==> config.mk <==
export PLATFORM = ihp-sg13g2
export DESIGN_NAME = panel_datapath
export DESIGN_NICKNAME = d
export VERILOG_FILES = /design/src/rtl/led_pkg.sv /design/src/rtl/mod_counter.sv /design/src/rtl/panel_datapath.sv
export SDC_FILE = /design/constraint.sdc
export NUM_CORES = 1
export LEC_CHECK = 0
export ABC_AREA = 1
export CORE_ASPECT_RATIO = 0.8
export CORE_MARGIN = 20
export CORE_UTILIZATION = 45
export CTS_BUF_LIST = sg13g2_buf_16
export CTS_CLUSTER_SIZE = 8
export DETAILED_ROUTE_END_ITERATION = 12
export DONT_BUFFER_PORTS = 1
export GPL_TIMING_DRIVEN = 1
export SYNTH_ARGS = -nofsm -noshare
export SYNTH_HDL_FRONTEND = slang
export SYNTH_HIERARCHICAL = 1
export SYNTH_SLANG_ARGS = --single-unit
==> constraint.sdc <==
create_clock -name clk -period 1.5 [get_ports clk]
set_input_delay 0.3 -clock clk [delete_from_list [all_inputs] [get_ports clk]]
set_output_delay 0.3 -clock clk [all_outputs]
set_load 0.01 [all_outputs]
==> src/rtl/led_pkg.sv <==
// Shared types and defaults for the HUB75 panel datapath.
// Pixel words arrive as {top R,G,B, bot R,G,B}, MSB first.
package led_pkg;

    localparam int COLS_PER_PANEL = 32;
    localparam int SCAN_ROWS      = 8;
    localparam int DEPTH          = 4;

    typedef struct packed {
        logic [DEPTH-1:0] r;
        logic [DEPTH-1:0] g;
        logic [DEPTH-1:0] b;
    } rgb_t;

    typedef struct packed {
        rgb_t top;
        rgb_t bot;
    } pix_pair_t;

    // A channel is lit on every plane strictly below its value.
    function automatic logic [2:0] pwm_bits(
        input rgb_t             px,
        input logic [DEPTH-1:0] plane
    );
        return {px.r > plane, px.g > plane, px.b > plane};
    endfunction

endpackage

==> src/rtl/mod_counter.sv <==
// Modulo-MOD counter with clear priority and a wrap strobe.
// wrap is combinational: high on the cycle an enable rolls MOD-1 to 0.
module mod_counter #(
    parameter int MOD = 8,
    parameter int W   = (MOD > 1) ? $clog2(MOD) : 1
) (
    input  logic         clk,
    input  logic         rst,
    input  logic         clr,
    input  logic         enb,
    output logic [W-1:0] count,
    output logic         at_max,
    output logic         wrap
);

    localparam logic [W-1:0] MAX = W'(MOD - 1);

    assign at_max = (count == MAX);
    assign wrap   = enb && !clr && at_max;

    always_ff @(posedge clk) begin
        if (rst) begin
            count <= '0;
        end else if (clr) begin
            count <= '0;
        end else if (enb) begin
            count <= at_max ? '0 : count + 1'b1;
        end
    end

endmodule

==> src/rtl/panel_datapath.sv <==
// HUB75 panel datapath: counters, framebuffer fetch, PWM compare
// and panel pin registers, slaved to the sequencer's strobes.
module panel_datapath #(
    parameter int  NUM_PANELS = 1,
    parameter int  DEPTH      = led_pkg::DEPTH,
    parameter int  SCAN_ROWS  = led_pkg::SCAN_ROWS,
    localparam int COLS       = led_pkg::COLS_PER_PANEL * NUM_PANELS,
    localparam int ROWW       = $clog2(SCAN_ROWS),
    localparam int COLW       = $clog2(COLS),
    localparam int AW         = 1 + ROWW + COLW
) (
    input  logic               clk,
    input  logic               rst,
    input  logic               sclk_r_clr,
    input  logic               sclk_r_set,
    input  logic               rowct_clr,
    input  logic               rowct_enb,
    input  logic               colct_clr,
    input  logic               colct_enb,
    input  logic               blank,
    input  logic               lat,
    output logic               colct_eq_max,
    output logic [AW-1:0]      fb_addr,
    input  logic [6*DEPTH-1:0] fb_rdata,
    input  logic               swap_req,
    output logic               swap_ack,
    output logic               frame_start,
    output logic [2:0]         rgb1,
    output logic [2:0]         rgb2,
    output logic               sclk,
    output logic               lat_o,
    output logic               oe_n,
    output logic [ROWW-1:0]    row_addr
);

    import led_pkg::*;

    localparam int PLANES = 2**DEPTH - 1;
    localparam int PW     = (PLANES > 1) ? $clog2(PLANES) : 1;

    logic [COLW-1:0] col;
    logic [ROWW-1:0] row;
    logic [ROWW-1:0] shift_row;
    logic [PW-1:0]   plane;
    logic            col_max;
    logic            col_wrap;
    logic            row_max;
    logic            row_wrap;
    logic            plane_max;
    logic            plane_wrap;
    logic            buf_sel;
    logic            swap_armed;
    logic            do_swap;
    pix_pair_t       pix;
    logic            unused_ok;

    mod_counter #(.MOD(COLS)) u_col (
        .clk    (clk),
        .rst    (rst),
        .clr    (colct_clr),
        .enb    (colct_enb),
        .count  (col),
        .at_max (col_max),
        .wrap   (col_wrap)
    );

    mod_counter #(.MOD(SCAN_ROWS)) u_row (
        .clk    (clk),
        .rst    (rst),
        .clr    (rowct_clr),
        .enb    (rowct_enb),
        .count  (row),
        .at_max (row_max),
        .wrap   (row_wrap)
    );

    // Plane advances only when the last row pair of a plane is left.
    mod_counter #(.MOD(PLANES)) u_plane (
        .clk    (clk),
        .rst    (rst),
        .clr    (1'b0),
        .enb    (row_wrap),
        .count  (plane),
        .at_max (plane_max),
        .wrap   (plane_wrap)
    );

    assign colct_eq_max = col_max;
    assign unused_ok    = ^{col_wrap, row_max, plane_max};

    // One swap per request: re-armed only once swap_req drops.
    assign do_swap = plane_wrap && swap_req && swap_armed;

    always_ff @(posedge clk) begin
        if (rst) begin
            buf_sel     <= 1'b0;
            swap_ack    <= 1'b0;
            frame_start <= 1'b0;
            swap_armed  <= 1'b1;
        end else begin
            frame_start <= plane_wrap;
            swap_ack    <= do_swap;
            if (do_swap) begin
                buf_sel    <= ~buf_sel;
                swap_armed <= 1'b0;
            end else if (!swap_req) begin
                swap_armed <= 1'b1;
            end
        end
    end

    // ABC shows the row just shifted in, updated only on latch.
    always_ff @(posedge clk) begin
        if (rst) begin
            shift_row <= '0;
            row_addr  <= '0;
        end else begin
            if (rowct_enb && !rowct_clr) begin
                shift_row <= row;
            end
            if (lat) begin
                row_addr <= shift_row;
            end
        end
    end

    always_ff @(posedge clk) begin
        if (rst) begin
            sclk  <= 1'b0;
            lat_o <= 1'b0;
            oe_n  <= 1'b1;
        end else begin
            if (sclk_r_clr) begin
                sclk <= 1'b0;
            end else if (sclk_r_set) begin
                sclk <= 1'b1;
            end
            lat_o <= lat;
            oe_n  <= blank;
        end
    end

    assign pix = pix_pair_t'(fb_rdata);

    always_ff @(posedge clk) begin
        if (rst) begin
            fb_addr <= '0;
            rgb1    <= 3'b000;
            rgb2    <= 3'b000;
        end else begin
            fb_addr <= {buf_sel, row, col};
            rgb1    <= pwm_bits(pix.top, plane);
            rgb2    <= pwm_bits(pix.bot, plane);
        end
    end

endmodule

==> run metrics <==
# port buffers=0; Setup CP Type=register to register; Post CTS Setup Buffer Count=0; Tapcells=0; CTS max path bufs=2; share of post-route cells with drive strength above 1=13.1%; worst skew pair latency=0.16 ns; FF/Latch Area=1960 sq um; Util after Layout=56.0%; leakage power=231 nW; number of diodes=0; Die W=roughly 140 um; worst hold path depth=1; Std-Cell Core Area=approximately 7500 sq um; Placement Cell Area=about 3800 sq um; Max Freq=about 920 MHz; Combinational Power Share=roughly 2.3%; Pint=2.36 mW; syn avg cell area=about 16 sq um; Slew headroom=91.9%; CTS Hold Bufs=0; crit start category=register; Fill cells=between 400 and 500; DR WL/cell=21.8 um; Switching Fraction=13.9%; worst endpoint required time=1.54 ns; cts bufs inserted=9; RSZ-0062 raised after global routing=false; Std-Cell Rows=20; drt total wl=5970 um; Nets=311; Worst Reg-to-Reg Cells=10; Tcrit/Tclk final=approximately 72%; CTS tree=built; Crit. End Element=register; Post-DP HPWL=between 4000 and 5000 um; IO Pins=59; final hold vios=0; root buffer cell=buf_16; synth warn=6; Worst Tran Pin Value=0.203 ns; DRC violations left=0; pin count of the biggest net entering global routing=21; Pwr Total=2.74 mW; Power per Cell Area=about 650 nW/um^2; setup tns final=0 ns; DR iter-0 viols=38; post_cts resized=0; outcome=finished clean; die area=about 17000 sq um; setup violators final=0; worst hold path type=input pin to register; Synth Cell Area=3600 sq um; GPL Wtd Cong=0.505; fin area=4210 sq um; Die Height=around 120 um; fin. max-slew vios=0; Total GRT Usage=just over 5%; first-pass GRT wire length=9090 um; CP arrival=1.13 ns; vias in the first global route=1445; Tmin final=1.08 ns; Worst IR Drop VDD=5030 uV; number of H-tree levels=3; clock share of power=43.6%; max-fanout violation count=0; max cap viols=0; CTS clk-pin slew, worst paths=0.02 ns; Final Non-Filler Cells=274; Initial DRT Pass Iterations=4; Flop pwr share=approximately 54%; vias per cell=5.10; Max Clock Skew=between 0.002 and 0.003 ns; Initial Util=47.9%; Synth-to-Final Area Change=17.0%; worst-path fanout max=3; DRT antenna net count=0; CTS Sinks=40; initial antenna violation count=0; via count=1397; Inst Count DP=around 270; Switch Pwr=0.382 mW; multi-input gate area in the final layout=between 1000 and 1500 sq um; GRT Residual Overflow=0; cells after synthesis=226
path summary, 6_finish.rpt:
path	from	to	slack (ns)
worst max-delay path	u_row/count[0]	buf_sel	0.42
worst min-delay path	rst	fb_addr[8]	0.20
worst max register to register	u_row/count[0]	buf_sel	0.42
worst min register to register	u_col/count[4]	fb_addr[4]	0.26
power groups by stage:
stage / sequential, mW / combinational [mW] / clock, mW
global placement: 1.49 / 0.0604 / 0
CTS: 1.48 / 0.0621 / 1.22
finish: 1.48 / 0.0636 / 1.20
global route: 1.48 / 0.0739 / 1.25
floorplan: 1.49 / 0.0606 / 0
detailed placement: 1.49 / 0.0618 / 0
cell type report:
class | count | area share [%]
clock buffer | 9 | 9.70
inverter | 34 | 4.61
multi-input combinational | 142 | 30.7
sequential | 40 | 46.6
tie | 42 | 7.24
timing repair buffer | 7 | 1.21
cell usage in the layout (no fill, tap or decap):
master     n
dfrbpq_1  40
tiehi     40
inv_1     31
nor2_1    30
nand2_1   22
o21ai_1   14
a21oi_1   12
nand2_2   10
nand2b_1   9
a22oi_1    9
buf_16     9
nor2b_1    8
nor3_1     7
buf_1      7
nor2_2     6
nor2b_2    5
nand3_1    3
nor3_2     3
inv_2      2
xnor2_1    2
tielo      2
inv_4      1
and2_1     1
nand4_1    1
worst max-delay path, cell delays in order (launching register included):
cell and delay, ns:
dfrbpq_1 0.20, nand2_2 0.08, inv_2 0.05, nand2_2 0.05, nor2_1 0.10, nand2_2 0.09
nor3_2 0.10, inv_1 0.07, nor3_2 0.09, xnor2_1 0.11, nor2_1 0.04
metrics by stage:
step | hold WS, ns | worst slack (ns)
after global placement | 0.262 | 0.350
after detailed placement | 0.258 | 0.327
after CTS | 0.185 | 0.409
after floorplan | 0.257 | 0.298
after global routing | 0.184 | 0.295
final | 0.198 | 0.415
state kept, by name, summed over array words and instances, names as in the netlist:
| signal | flops |
|---|---|
| oe_n | 1 |
| u_plane/count | 4 |
| buf_sel | 1 |
| sclk | 1 |
| rgb1 | 3 |
| row_addr | 3 |
| swap_armed | 1 |
| u_row/count | 3 |
| fb_addr | 9 |
| frame_start | 1 |
| shift_row | 3 |
| rgb2 | 3 |
| swap_ack | 1 |
| u_col/count | 5 |
| lat_o | 1 |
metal layers:
layer / share of wire, % / track usage, % / routed length, um
Metal2: 55 / 12.9 / 3300
Metal5: 0 / 0 / 0
Metal4: 0.49 / 0 / 29
Metal3: 44 / 8.26 / 2640
No activity file was read; power rests on OpenSTA's default activity.
